### src/rtl/display_reg_bank_pkg.sv
`default_nettype none
// ============================================================================
// Module   : display_regs_pkg
// Purpose  : Shared constants for the dashboard display register bank:
//            field indices, default geometry and the number of meaningful
//            bits in each legacy field.
// Ports    : none (package)
// Revision : 1.0 - initial parametrised release
// ============================================================================
package display_regs_pkg;

  // Default bank geometry
  localparam int DEF_NUM_REGS = 8;
  localparam int DEF_DATA_W   = 8;
  localparam int DEF_TIMEOUT  = 50000;

  // Field index map
  localparam int IDX_SPEED     = 0;
  localparam int IDX_RTD       = 1;
  localparam int IDX_CAR_BATT  = 2;
  localparam int IDX_DISP_BATT = 3;
  localparam int IDX_GPS       = 4;
  localparam int IDX_ERR       = 5;

  // Meaningful bits per field. Every field is stored at full width and the
  // consumer slices it. Ready-to-drive lives in bit 1 only.
  localparam int VW_SPEED     = 8;
  localparam int VW_RTD       = 1;
  localparam int RTD_BIT      = 1;
  localparam int VW_CAR_BATT  = 8;
  localparam int VW_DISP_BATT = 2;
  localparam int VW_GPS       = 2;
  localparam int VW_ERR       = 8;

  typedef enum logic [2:0] {
    FLD_SPEED     = 3'd0,
    FLD_RTD       = 3'd1,
    FLD_CAR_BATT  = 3'd2,
    FLD_DISP_BATT = 3'd3,
    FLD_GPS       = 3'd4,
    FLD_ERR       = 3'd5
  } field_e;

  // Mask of the meaningful bits of an 8-bit field, for consumers.
  function automatic logic [7:0] valid_mask(input int idx);
    logic [7:0] m;
    m = 8'hFF;
    case (idx)
      IDX_RTD:       m = 8'(1 << RTD_BIT);
      IDX_DISP_BATT: m = 8'((1 << VW_DISP_BATT) - 1);
      IDX_GPS:       m = 8'((1 << VW_GPS) - 1);
      default:       m = 8'hFF;
    endcase
    return m;
  endfunction

endpackage
`default_nettype wire

### src/rtl/display_reg_bank_if.sv
`default_nettype none
// ============================================================================
// Module   : display_reg_bank_if
// Purpose  : Write / commit / readback bus of the display register bank.
// Signals  : wr_en, addr, wr_data  - single-cycle field write
//            commit                - copy shadow bank to live bank
//            rd_addr, rd_data      - registered readback of the live bank
// Modports : master (bus driver), slave (register bank)
// Revision : 1.0 - initial parametrised release
// ============================================================================
interface display_reg_bank_if #(
  parameter int ADDR_W = 3,
  parameter int DATA_W = 8
) ();
  logic              wr_en;
  logic [ADDR_W-1:0] addr;
  logic [DATA_W-1:0] wr_data;
  logic              commit;
  logic [ADDR_W-1:0] rd_addr;
  logic [DATA_W-1:0] rd_data;

  modport master (output wr_en, addr, wr_data, commit, rd_addr, input rd_data);
  modport slave  (input wr_en, addr, wr_data, commit, rd_addr, output rd_data);
endinterface
`default_nettype wire

### src/rtl/display_reg_bank_stale_timer.sv
`default_nettype none
// ============================================================================
// Module   : stale_timer
// Purpose  : Per-field age counter. Saturates at TIMEOUT; o_stale is high
//            while saturated. Comes out of reset saturated.
// Ports    : clk, rst_n  - clock, async active-low reset
//            i_restart   - field written this cycle (age back to 0)
//            o_stale     - age has reached TIMEOUT
// Revision : 1.0 - initial release
// ============================================================================
module stale_timer #(
  parameter int TIMEOUT = 50000,
  parameter int TMR_W   = 16
) (
  input  logic clk,
  input  logic rst_n,
  input  logic i_restart,
  output logic o_stale
);

  localparam logic [TMR_W-1:0] c_limit = TMR_W'(TIMEOUT);

  logic [TMR_W-1:0] r_tmr;

  always_ff @(posedge clk or negedge rst_n) begin
    if (!rst_n) begin
      r_tmr <= c_limit;
    end else if (i_restart) begin
      r_tmr <= '0;
    end else if (r_tmr != c_limit) begin
      r_tmr <= r_tmr + TMR_W'(1);
    end
  end

  // Decoded straight from the counter so stale drops the cycle after a write.
  assign o_stale = (r_tmr == c_limit);

endmodule
`default_nettype wire

### src/rtl/display_reg_bank.sv
`default_nettype none
// ============================================================================
// Module   : display_reg_bank
// Purpose  : Double-buffered dashboard telemetry register file. Writes land
//            in a shadow bank; commit copies the whole shadow bank to the
//            live bank at once so the renderer never sees a torn frame.
// Ports    : clk, rst_n     - clock, async active-low reset
//            bus (slave)    - write / commit / readback bus
//            o_live_flat    - live bank, field i at [i*DATA_W +: DATA_W]
//            o_changed      - one-cycle pulse per field altered by a commit
//            o_pending      - field written since the last commit
//            o_stale        - field not written for TIMEOUT cycles
//            o_wr_err       - one-cycle pulse on an out-of-range write
// Revision : 1.0 - initial parametrised release
// ============================================================================
module display_reg_bank
  import display_regs_pkg::*;
#(
  parameter int NUM_REGS = DEF_NUM_REGS,
  parameter int DATA_W   = DEF_DATA_W,
  parameter int ADDR_W   = 3,
  parameter int TIMEOUT  = DEF_TIMEOUT,
  parameter int TMR_W    = 16
) (
  input  logic                       clk,
  input  logic                       rst_n,
  display_reg_bank_if.slave          bus,
  output logic [NUM_REGS*DATA_W-1:0] o_live_flat,
  output logic [NUM_REGS-1:0]        o_changed,
  output logic [NUM_REGS-1:0]        o_pending,
  output logic [NUM_REGS-1:0]        o_stale,
  output logic                       o_wr_err
);

  logic [DATA_W-1:0]   w_live [NUM_REGS];
  logic [NUM_REGS-1:0] w_wr_hit;
  logic                w_addr_ok;
  logic                w_rd_ok;
  logic                w_wr_ok;
  logic [DATA_W-1:0]   r_rd_data;
  logic                r_wr_err;

  assign w_addr_ok = 32'(bus.addr) < NUM_REGS;
  assign w_rd_ok   = 32'(bus.rd_addr) < NUM_REGS;
  assign w_wr_ok   = bus.wr_en && w_addr_ok;

  for (genvar i = 0; i < NUM_REGS; i++) begin : g_field
    localparam logic [ADDR_W-1:0] c_idx = ADDR_W'(i);

    logic [DATA_W-1:0] r_shadow;
    logic [DATA_W-1:0] r_live;
    logic              r_changed;
    logic              r_pending;

    assign w_wr_hit[i] = w_wr_ok && (bus.addr == c_idx);

    always_ff @(posedge clk or negedge rst_n) begin
      if (!rst_n) begin
        r_shadow  <= '0;
        r_live    <= '0;
        r_changed <= 1'b0;
        r_pending <= 1'b0;
      end else begin
        if (w_wr_hit[i]) begin
          r_shadow <= bus.wr_data;
        end
        // Commit takes the shadow value from before any same-cycle write;
        // that write stays pending for the following commit.
        if (bus.commit) begin
          r_live <= r_shadow;
        end
        r_changed <= bus.commit && (r_shadow != r_live);
        r_pending <= w_wr_hit[i] | (r_pending & ~bus.commit);
      end
    end

    stale_timer #(
      .TIMEOUT (TIMEOUT),
      .TMR_W   (TMR_W)
    ) u_stale_timer (
      .clk       (clk),
      .rst_n     (rst_n),
      .i_restart (w_wr_hit[i]),
      .o_stale   (o_stale[i])
    );

    assign w_live[i]                       = r_live;
    assign o_live_flat[i*DATA_W +: DATA_W] = r_live;
    assign o_changed[i]                    = r_changed;
    assign o_pending[i]                    = r_pending;
  end

  // Readback reflects the live bank as it was before this cycle's commit.
  always_ff @(posedge clk or negedge rst_n) begin
    if (!rst_n) begin
      r_rd_data <= '0;
      r_wr_err  <= 1'b0;
    end else begin
      r_rd_data <= w_rd_ok ? w_live[bus.rd_addr] : '0;
      r_wr_err  <= bus.wr_en && !w_addr_ok;
    end
  end

  assign bus.rd_data = r_rd_data;
  assign o_wr_err    = r_wr_err;

endmodule
`default_nettype wire

### src/flat_wrapper.sv
// flat-port wrapper written by rule: the top's interface ports become plain ports
module display_reg_bank_flat import display_regs_pkg::*;
#(
  parameter int NUM_REGS = DEF_NUM_REGS,
  parameter int DATA_W   = DEF_DATA_W,
  parameter int ADDR_W   = 3,
  parameter int TIMEOUT  = DEF_TIMEOUT,
  parameter int TMR_W    = 16
)
  (clk, rst_n, o_live_flat, o_changed, o_pending, o_stale, o_wr_err, bus_wr_en, bus_addr, bus_wr_data, bus_commit, bus_rd_addr, bus_rd_data);
  display_reg_bank_if #(.ADDR_W(ADDR_W), .DATA_W(DATA_W)) bus_i ();
  input  logic clk;
  input  logic rst_n;
  output logic [NUM_REGS*DATA_W-1:0] o_live_flat;
  output logic [NUM_REGS-1:0] o_changed;
  output logic [NUM_REGS-1:0] o_pending;
  output logic [NUM_REGS-1:0] o_stale;
  output logic o_wr_err;
  input wire logic [$bits(bus_i.wr_en)-1:0] bus_wr_en;
  input wire logic [$bits(bus_i.addr)-1:0] bus_addr;
  input wire logic [$bits(bus_i.wr_data)-1:0] bus_wr_data;
  input wire logic [$bits(bus_i.commit)-1:0] bus_commit;
  input wire logic [$bits(bus_i.rd_addr)-1:0] bus_rd_addr;
  output wire logic [$bits(bus_i.rd_data)-1:0] bus_rd_data;
  assign bus_i.wr_en = bus_wr_en;
  assign bus_i.addr = bus_addr;
  assign bus_i.wr_data = bus_wr_data;
  assign bus_i.commit = bus_commit;
  assign bus_i.rd_addr = bus_rd_addr;
  assign bus_rd_data = bus_i.rd_data;
  display_reg_bank #(.NUM_REGS(NUM_REGS), .DATA_W(DATA_W), .ADDR_W(ADDR_W), .TIMEOUT(TIMEOUT), .TMR_W(TMR_W)) u_core (.clk(clk), .rst_n(rst_n), .bus(bus_i), .o_live_flat(o_live_flat), .o_changed(o_changed), .o_pending(o_pending), .o_stale(o_stale), .o_wr_err(o_wr_err));
endmodule
### config.mk
export PLATFORM = asap7
export DESIGN_NAME = display_reg_bank_flat
export DESIGN_NICKNAME = d
export VERILOG_FILES = /design/src/rtl/display_reg_bank_pkg.sv /design/src/rtl/display_reg_bank_if.sv /design/src/rtl/display_reg_bank_stale_timer.sv /design/src/rtl/display_reg_bank.sv /design/src/flat_wrapper.sv
export SDC_FILE = /design/constraint.sdc
export NUM_CORES = 1
export LEC_CHECK = 0
export BUFFER_PORTS_ARGS = -buffer_cell BUFx3_ASAP7_75t_R
export CORE_MARGIN = 1
export CORE_UTILIZATION = 55
export CORNER = BC
export DETAILED_ROUTE_END_ITERATION = 7
export PLACE_DENSITY = 0.76
export REMOVE_ABC_BUFFERS = 1
export SYNTH_ARGS = -nofsm -noshare
export SYNTH_HDL_FRONTEND = slang
export SYNTH_HIERARCHICAL = 1
export SYNTH_MINIMUM_KEEP_SIZE = 0
export SYNTH_SLANG_ARGS = --single-unit
export TNS_END_PERCENT = 10
### constraint.sdc
# times in ps, capacitances in fF
create_clock -name clk -period 429 [get_ports clk]
set_clock_uncertainty 20 [all_clocks]
set_input_delay 42.9 -clock clk [delete_from_list [all_inputs] [get_ports clk]]
set_output_delay 42.9 -clock clk [all_outputs]
set_load 1 [all_outputs]
Word-level counts from Yosys, hierarchy flattened:

Index checks and enable logic that the tools add are counted.

* register bits: 280
* input bits: 18
* logic and storage cells: 143

* add/sub/neg operators: 8
* order comparisons: 1
* equality and inequality tests: 31
* muxes and demuxes: 19
* bitwise logic cells: 18
* reductions and logical operators: 25

Operators with widths (number)
* $mux 16: 16
* $add 16x1->16 const B: 8
* $eq 16x16->1 const B: 8
* $ne 16x16->1 const B: 8
* $ne 8x8->1: 8
* $bmux 8 s3: 1
* $logic_and 1x1->1: 16
* $mux 8: 2
* $reduce_bool 2->1: 8
* $eq 3x3->1 const B: 4
* $and 1x1->1: 8
* $or 1x1->1: 8
* $eq 3x2->1 const B: 2
* $ge 4x4->1 const B: 1
* $not 3->4: 1
* $eq 3x1->1 const B: 1
* $logic_not 3->1: 1
* $not 1->1: 1

Depth between registers and ports, before layout:

Gate-level depths: netlist of the first run.

* depth in word-level cells: 4
* mapped depth: 7
* depth with buffers taken out: 6

Cells and area by module:

Netlist of the first run, hierarchy kept.

By module, submodules not included
* display_reg_bank: times used 1, cells an instance 742, area an instance 112.514 µm², sequential area each 57.620 µm²
* stale_timer: times used 8, cells an instance 77, area an instance 12.043 µm², sequential area each 6.065 µm²

Least setup slack after synthesis of the first run:

Ideal clock, no wire load.

* path type: reg-to-reg
* start point: reg u_core.g_field[0].u_stale_timer.r_tmr[0]
* end point: reg u_core.g_field[0].u_stale_timer.r_tmr[15]
* library setup time: 15.3 ps
* arrival: 188.4 ps
* path slack: 205.3 ps
* stages on the path, launching flop included: 6
* cell sequence: DFFASRHQNx1 -> OR5x1 -> BUFx6f -> OR4x2 -> OR5x1 -> OAI21x1

* word-level cells in the longest chain between the ends: 3

RTL lines
* start: declaration: RTL line display_reg_bank_stale_timer.sv:23 `logic [TMR_W-1:0] r_tmr;`
* start signal: assignment: RTL line display_reg_bank_stale_timer.sv:27 `r_tmr <= c_limit;`
* start signal: assignment: RTL line display_reg_bank_stale_timer.sv:31 `r_tmr <= r_tmr + TMR_W'(1);`
* $add 16x1->16: RTL line display_reg_bank_stale_timer.sv:31
* $mux 16: RTL line display_reg_bank_stale_timer.sv:30 `end else if (r_tmr != c_limit) begin`
* $mux 16: RTL line display_reg_bank_stale_timer.sv:28 `end else if (i_restart) begin`

Several ways; a longest one is shown, not always the timed one. The select of a mux whose other input is x is not followed.
A chain may end at the register's enable or synchronous reset.

Worst setup path in the final report of the first run:

* start point: reg u_core.g_field[6].u_stale_timer.r_tmr[13]
* end point: out o_stale[6]

* word-level cells in the longest chain between the ends: 1

RTL lines
* start: declaration: RTL line display_reg_bank_stale_timer.sv:23
* start signal: assignment: RTL line display_reg_bank_stale_timer.sv:27
* start signal: assignment: RTL line display_reg_bank_stale_timer.sv:31
* $eq 16x16->1: RTL line display_reg_bank_stale_timer.sv:36 `assign o_stale = (r_tmr == c_limit);`
* end: declaration: RTL line flat_wrapper.sv:17 `output logic [NUM_REGS-1:0] o_stale;`

No other way between the ends.

==> results_dict.tcl, run 1 <==
set metrics [dict create \
    cts.repair.resized 0 \
    syn-cell-area_um2 209 \
    required_ps 366 \
    synth.top_cell.area_share 0.508 \
    drc_errors 0 \
    min_path_type "in -> reg" \
    slew_headroom 0.462 \
    start_kind "flip-flop" \
    wl_m2_um 1480 \
    dieWidth_um 21.5 \
    worst_pin_slew_ps 172 \
    cts_htree_levels 2 \
    powerDensity_nw_per_um2 12700 \
    dp_hpwl_um 2860 \
    final_cell_mix "DFFASRHQNx1 (280), TIEHIx1 (280), NAND2x1 (146)" \
    rows 71 \
    ys_ff_latch 280 \
    drt-initial-drc-count 440 \
    routed-wl-m4_um 520 \
    cts-root-buf "BUFx4" \
    insertion_delay_ps 71 \
    synth_ff_type "DFFASRHQNx1" \
    viasPerCell 7.27 \
    crit_path_end_kind "output port" \
    period_needed_ps 298 \
    ys_warn_count 41 \
    wl_m3_um 1940 \
    status "finished clean" \
    setup_viol 0 \
    fin_crit_sh 0.695 \
    async_flop_share 1.00 \
    drv_cap 0 \
    grt_pass1_vias 12000 \
    ir_drop_mv 3.84 \
    power_leakage_nw 118 \
    clk_pin_slew_ps 12 \
    wirelength_um 4060 \
    whs_ps 4.26 \
    drv_slew 0 \
    globalplace.congestion 0.606 \
    cts_sinks 280 \
    hold_viol_final 0 \
    grt_max_degree 77 \
    firstDrtPassIters 4 \
    ant_nets 0 \
    critPathArrivalTime_ps 235 \
    yosys-top-cells-area "DFFASRHQNx1 (51%), XOR2x2 (6.8%), NAND2x1 (6.1%), OA21x2 (5.2%), OAI21x1 (3.1%)" \
    synth_top_area_cell "DFFASRHQNx1" \
    rsz0062_at_grt "no" \
    start_util 0.560 \
    grt_pass1_wl_um 6320 \
    core_region_area_um2 373 \
    vias 13700 \
    die_y_um 21.5 \
    fin_nets 1739 \
    pin_count 115 \
    track_usage 0.106 \
    overflow 0 \
    syn-instance-count 1358 \
    avgSynthCellArea_um2 0.154 \
    tns_ps 0 \
    cts.path.max_buffers 3 \
    cts_inserted_buffers 34 \
    die-area_um2 462 \
    path_class "reg -> out" \
    critPathMaxFanout 6 \
    portBuffers 113 \
    cts_tree "done" \
    wl_per_cell_um 2.15 \
    synthDistinctLibCells 33 \
    fmax_mhz 3350 \
    fin_util 0.642 \
    seq_area_frac_synth 0.508 \
    area_growth_pct 14.5 \
    drive_gt1_frac 0.300 \
    antenna_cells 0 \
]
[report_power, final]
group / switching (mW) / leakage (nW) / internal, mW
registers: 0.255 / 31.8 / 1.05
logic: 0.322 / 78.4 / 0.515
clock network: 0.351 / 7.88 / 0.537
[synthesized netlist by cell type (2+ instances only)]
cell / instances
OR2x2: 32
AND5x1: 16
INVx1: 134
AND3x1: 56
BUFx2: 67
AND4x2: 4
DFFASRHQNx1: 280
NOR3x1: 16
NAND2x1: 146
AND4x1: 16
AND2x2: 26
AOI21x1: 24
BUFx4f: 2
BUFx3: 13
OA21x2: 106
OR3x1: 24
OR4x1: 48
OAI21x1: 56
BUFx6f: 11
TIEHIx1: 9
OR4x2: 12
NOR2x1: 64
OA211x2: 32
OR5x1: 16
AO21x1: 44
INVx2: 2
XOR2x2: 88
AO21x2: 2
OR3x2: 8
[kinds of logic (layout without fill, tap and decap cells)]
group,Yosys count,after routing,share of synthesized area
compound gates,264,264,0.134
xor+xnor,88,88,0.0676
buf+inv,232,348,0.0683
flops,280,280,0.508
other cells,10,281,0.00209
simple gates,484,484,0.220
[sequential cells by signal, indices dropped and copies added, names as in the netlist]
signal and flops:
u_core/bus.rd_data 8, u_core/g_field.r_pending 8, u_core/g_field.r_changed 8, u_core/g_field.u_stale_timer/r_tmr 128
u_core/g_field.r_live 64, u_core/g_field.r_shadow 64
[routing by layer]
| metal | global-route usage | share of wire | up-vias |
|---|---|---|---|
| M1 | - | - | 4955 |
| M2 | 0.267 | 0.36 | 7731 |
| M3 | 0.203 | 0.48 | 928 |
| M4 | 0.0307 | 0.13 | 101 |
| M5 | 0.0236 | 0.028 | 2 |
| M6 | 0 | 0.00074 | 0 |
| M7 | 0 | 0 | - |
[worst max-delay path: stages, from the launching register on]
cell and delay [ps]:
DFFASRHQNx1 59, AND4x1 26, AND5x1 30, AND5x1 34, BUFx3 16
[cell type report]
class / instances / area, um^2
Clock buffer: 59 / 9.13
Clock inverter: 1 / 0.321
Fill cell: 1932 / 134
Inverter: 138 / 6.15
Multi-Input combinational cell: 836 / 88.0
Sequential cell: 280 / 106
Tap cell: 142 / 4.14
Tie cell: 281 / 12.3
Timing Repair Buffer: 150 / 12.9
[per-stage QoR]
stage	setup slack (ps)	instance area [um^2]	power (mW)	instances
after global placement	179	227	2.14	1797
after CTS	126	239	3.04	1887
final	131	239	3.03	1887
after floorplan	201	213	1.94	1535
after global routing	121	239	3.12	1887
after detailed placement	176	227	2.15	1797
[path summary, 6_finish.rpt]
check                                                                            from                                                     to  slack, ps  depth (start not counted)
worst max register to register   u_core/g_field[2].u_stale_timer/r_tmr[0]$_DFFE_PN0P_  u_core/g_field[2].u_stale_timer/r_tmr[15]$_DFFE_PN1P_        184                          4
max in group asynchronous                                                       rst_n   u_core/g_field[2].u_stale_timer/r_tmr[4]$_DFFE_PN1P_        283                          5
min in group asynchronous                                                       rst_n  u_core/g_field[7].u_stale_timer/r_tmr[12]$_DFFE_PN0P_          6                          5
worst max-delay path            u_core/g_field[6].u_stale_timer/r_tmr[13]$_DFFE_PN0P_                                             o_stale[6]        131                          4
worst min register to register                  u_core/g_field[1].r_pending$_DFF_PN0_                  u_core/g_field[1].r_pending$_DFF_PN0_         29                          2
worst min-delay path                                                   bus_wr_data[0]              u_core/g_field[4].r_shadow[0]$_DFFE_PN0P_          4                          4
[what timing repair did]
item                                    in CTS  in global routing
endpoints found under the setup margin       0                  0
hold endpoints to repair                   138                  0
setup buffers                                0                  0
hold buffers                                30                  0
Note: power is estimated with default switching activity, not from simulation.
==> run 2, diff against run 1 <==
- ABC_AREA: not set -> 1
- PLACE_DENSITY: 0.76 -> 0.75
- clock period: 429 -> 297 ps (I/O delays scaled with it)
==> results_dict.tcl, run 2 <==
set metrics [dict create \
    fmax_mhz 3870 \
    cts_inserted_buffers 35 \
    yosys-top-cells-area "DFFASRHQNx1 (45%), NOR2x1 (13%), NAND2x1 (7.1%), AO21x1 (6.3%), INVx1 (4.9%)" \
    status "finished clean" \
    crit_path_end_kind "output port" \
    cts.repair.resized 0 \
    die_y_um 22.8 \
    finalInstanceArea_um2 275 \
    tns_ps 0 \
    critPathMaxFanout 4 \
    cts_tree "done" \
    drc_errors 0 \
    worst_pin_slew_ps 159 \
    largest_reg_flops 128 \
    power_leakage_nw 135 \
    reg2regPathDepth 6 \
    vias 15600 \
    yosysMostFrequentCell "NOR2x1" \
    fin_nets 2235 \
    cts_sinks 280 \
    die-area_um2 519 \
    cts_htree_levels 2 \
    hold_viol_final 0 \
    final_cell_mix "NOR2x1 (366), DFFASRHQNx1 (280), TIEHIx1 (280)" \
    ir_drop_mv 6.26 \
    critPathArrivalTime_ps 208 \
    slew_headroom 0.504 \
    drv_cap 0 \
    track_usage 0.108 \
    insertion_delay_ps 72 \
    core_region_area_um2 426 \
    layout_commonest_cell "NOR2x1" \
    avgSynthCellArea_um2 0.135 \
    holdPathStages 7 \
    seq_area_frac_synth 0.447 \
    firstDrtPassIters 3 \
    drt-initial-drc-count 406 \
    powerDensity_nw_per_um2 16700 \
    grt_pass1_vias 14600 \
    dieWidth_um 22.8 \
    rows 76 \
    pin_count 115 \
    rsz0062_at_grt "no" \
    required_ps 247 \
    ant_nets 0 \
    wirelength_um 4540 \
    globalplace.congestion 0.568 \
    largest-register "u_core/g_field.u_stale_timer/r_tmr" \
    period_needed_ps 258 \
    r2r_end "u_core/g_field[2].u_stale_timer/r_tmr[15]$_DFFE_PN1P_" \
    dp_hpwl_um 3310 \
    min_to "u_core/bus.rd_data[6]$_DFF_PN0_" \
    cts-root-buf "BUFx4" \
    multi_input_area_um2 113 \
    start_kind "flip-flop" \
    antenna_cells 0 \
    setup_viol 0 \
    dpl_cell_area_um2 261 \
    grt_max_degree 55 \
    clk_pin_slew_ps 12 \
    synth_ff_type "DFFASRHQNx1" \
    fin_util 0.647 \
    synth.top_cell.area_share 0.447 \
    ys_warn_count 41 \
    fin_crit_sh 0.869 \
    area_growth_pct 15.9 \
    syn-instance-count 1759 \
    fillers 2306 \
    viasPerCell 6.53 \
    rr_startpoint "u_core/g_field[2].u_stale_timer/r_tmr[0]$_DFFE_PN0P_" \
    register_area_um2 106 \
    portBuffers 113 \
    rrSetupSlack_ps 107 \
    start_util 0.558 \
    biggestRegsByFlops "u_core/g_field.u_stale_timer/r_tmr: 128 flops, u_core/g_field.r_live: 64 flops, u_core/g_field.r_shadow: 64 flops" \
    worstHoldStart "bus_rd_addr[1]" \
    wl_per_cell_um 1.90 \
    min_path_type "in -> reg" \
    overflow 0 \
    drv_slew 0 \
    synth_top_area_cell "DFFASRHQNx1" \
    syn-cell-area_um2 237 \
    cts.path.max_buffers 3 \
    path_class "reg -> out" \
    synthTopCellsByCount "NOR2x1 (366), DFFASRHQNx1 (280), INVx1 (266)" \
    drive_gt1_frac 0.219 \
    async_flop_share 1.00 \
    ys_ff_latch 280 \
    synthDistinctLibCells 26 \
    grt_pass1_wl_um 7240 \
]
-- run 2: cell types whose count changed after synthesis, moves of 32 or more --
cell     delta
OA21x2     -80
OR2x2      -32
AO21x1    +126
OA211x2    -32
NOR2x1    +302
NAND2x1    +48
XNOR2x2    +64
OR4x1      -48
XOR2x2     -80
AOI21x1    +48
INVx1     +132
NOR2x2     +44
-- run 2: worst max-delay path: stages (launching register included) --
cell and delay [ps]:
DFFASRHQNx1 56, NOR2x1 22, AND3x1 23, NAND2x1 9
NOR2x1 11, BUFx3 14
-- run 2: per-stage QoR --
step | setup WS [ps] | hold slack (ps) | cells | power [mW]
floorplan | 62.3 | -16.1 | 1971 | 2.99
global placement | 73.0 | 8.92 | 2257 | 3.28
detailed placement | 70.6 | 8.84 | 2257 | 3.30
CTS | 33.9 | 0.767 | 2390 | 4.60
global route | 26.0 | 2.10 | 2391 | 4.74
finish | 38.8 | 7.47 | 2391 | 4.59
-- run 2: where the power goes --
part           total (mW)  leakage [nW]  switching (mW)  internal (mW)
Sequential           1.87          30.8           0.367           1.50
Combinational        1.45          96.7           0.735          0.713
Clock                1.27          7.78           0.517          0.758
-- run 2: layout make-up --
cell class,count,share of cell area
Multi-Input combinational cell,1126,0.410
Clock buffer,55,0.0321
Sequential cell,280,0.386
Timing Repair Buffer,209,0.0637
Tie cell,281,0.0447
Clock inverter,4,0.00111
Tap cell,152,0.0161
Inverter,284,0.0462
-- run 2: kinds of logic (layout without fill, tap and decap cells) --
kind of cell,count (synthesis),count (layout),share of synthesized area
and+or+nand+nor,734,734,0.293
buffers and inverters,343,552,0.0752
AOI/OAI and AO/OA,320,320,0.135
DFF,280,280,0.447
xor gates and xnor gates,72,72,0.0486
other,10,281,0.00184
-- run 2: repair_timing --
action,in CTS,in global routing
hold buffers,74,1
endpoints found under the hold margin,365,3
setup buffers,0,0
-- run 2: worst max-delay path by stage --
stage / startpoint / end / cells past startpoint
after global routing: u_core/g_field[4].u_stale_timer/r_tmr[8]$_DFFE_PN1P_ / o_stale[4] / 5
after global placement: bus_addr[1] / u_core/g_field[2].u_stale_timer/r_tmr[15]$_DFFE_PN1P_ / 8
after floorplan: bus_rd_addr[1] / u_core/bus.rd_data[0]$_DFF_PN0_ / 5
after detailed placement: bus_addr[1] / u_core/g_field[2].u_stale_timer/r_tmr[15]$_DFFE_PN1P_ / 8
after CTS: u_core/g_field[4].u_stale_timer/r_tmr[8]$_DFFE_PN1P_ / o_stale[4] / 5
final: u_core/g_field[2].u_stale_timer/r_tmr[8]$_DFFE_PN1P_ / o_stale[2] / 5
-- run 2: per-layer routing --
metal  up-vias  wire length (um)  global-route usage
M7           -                 0                   0
M6           0                 0                   0
M5           0               107              0.0225
M4         104               495              0.0279
M3         838              2280               0.223
M2        8670              1660               0.257
M1        5995                 -                   -
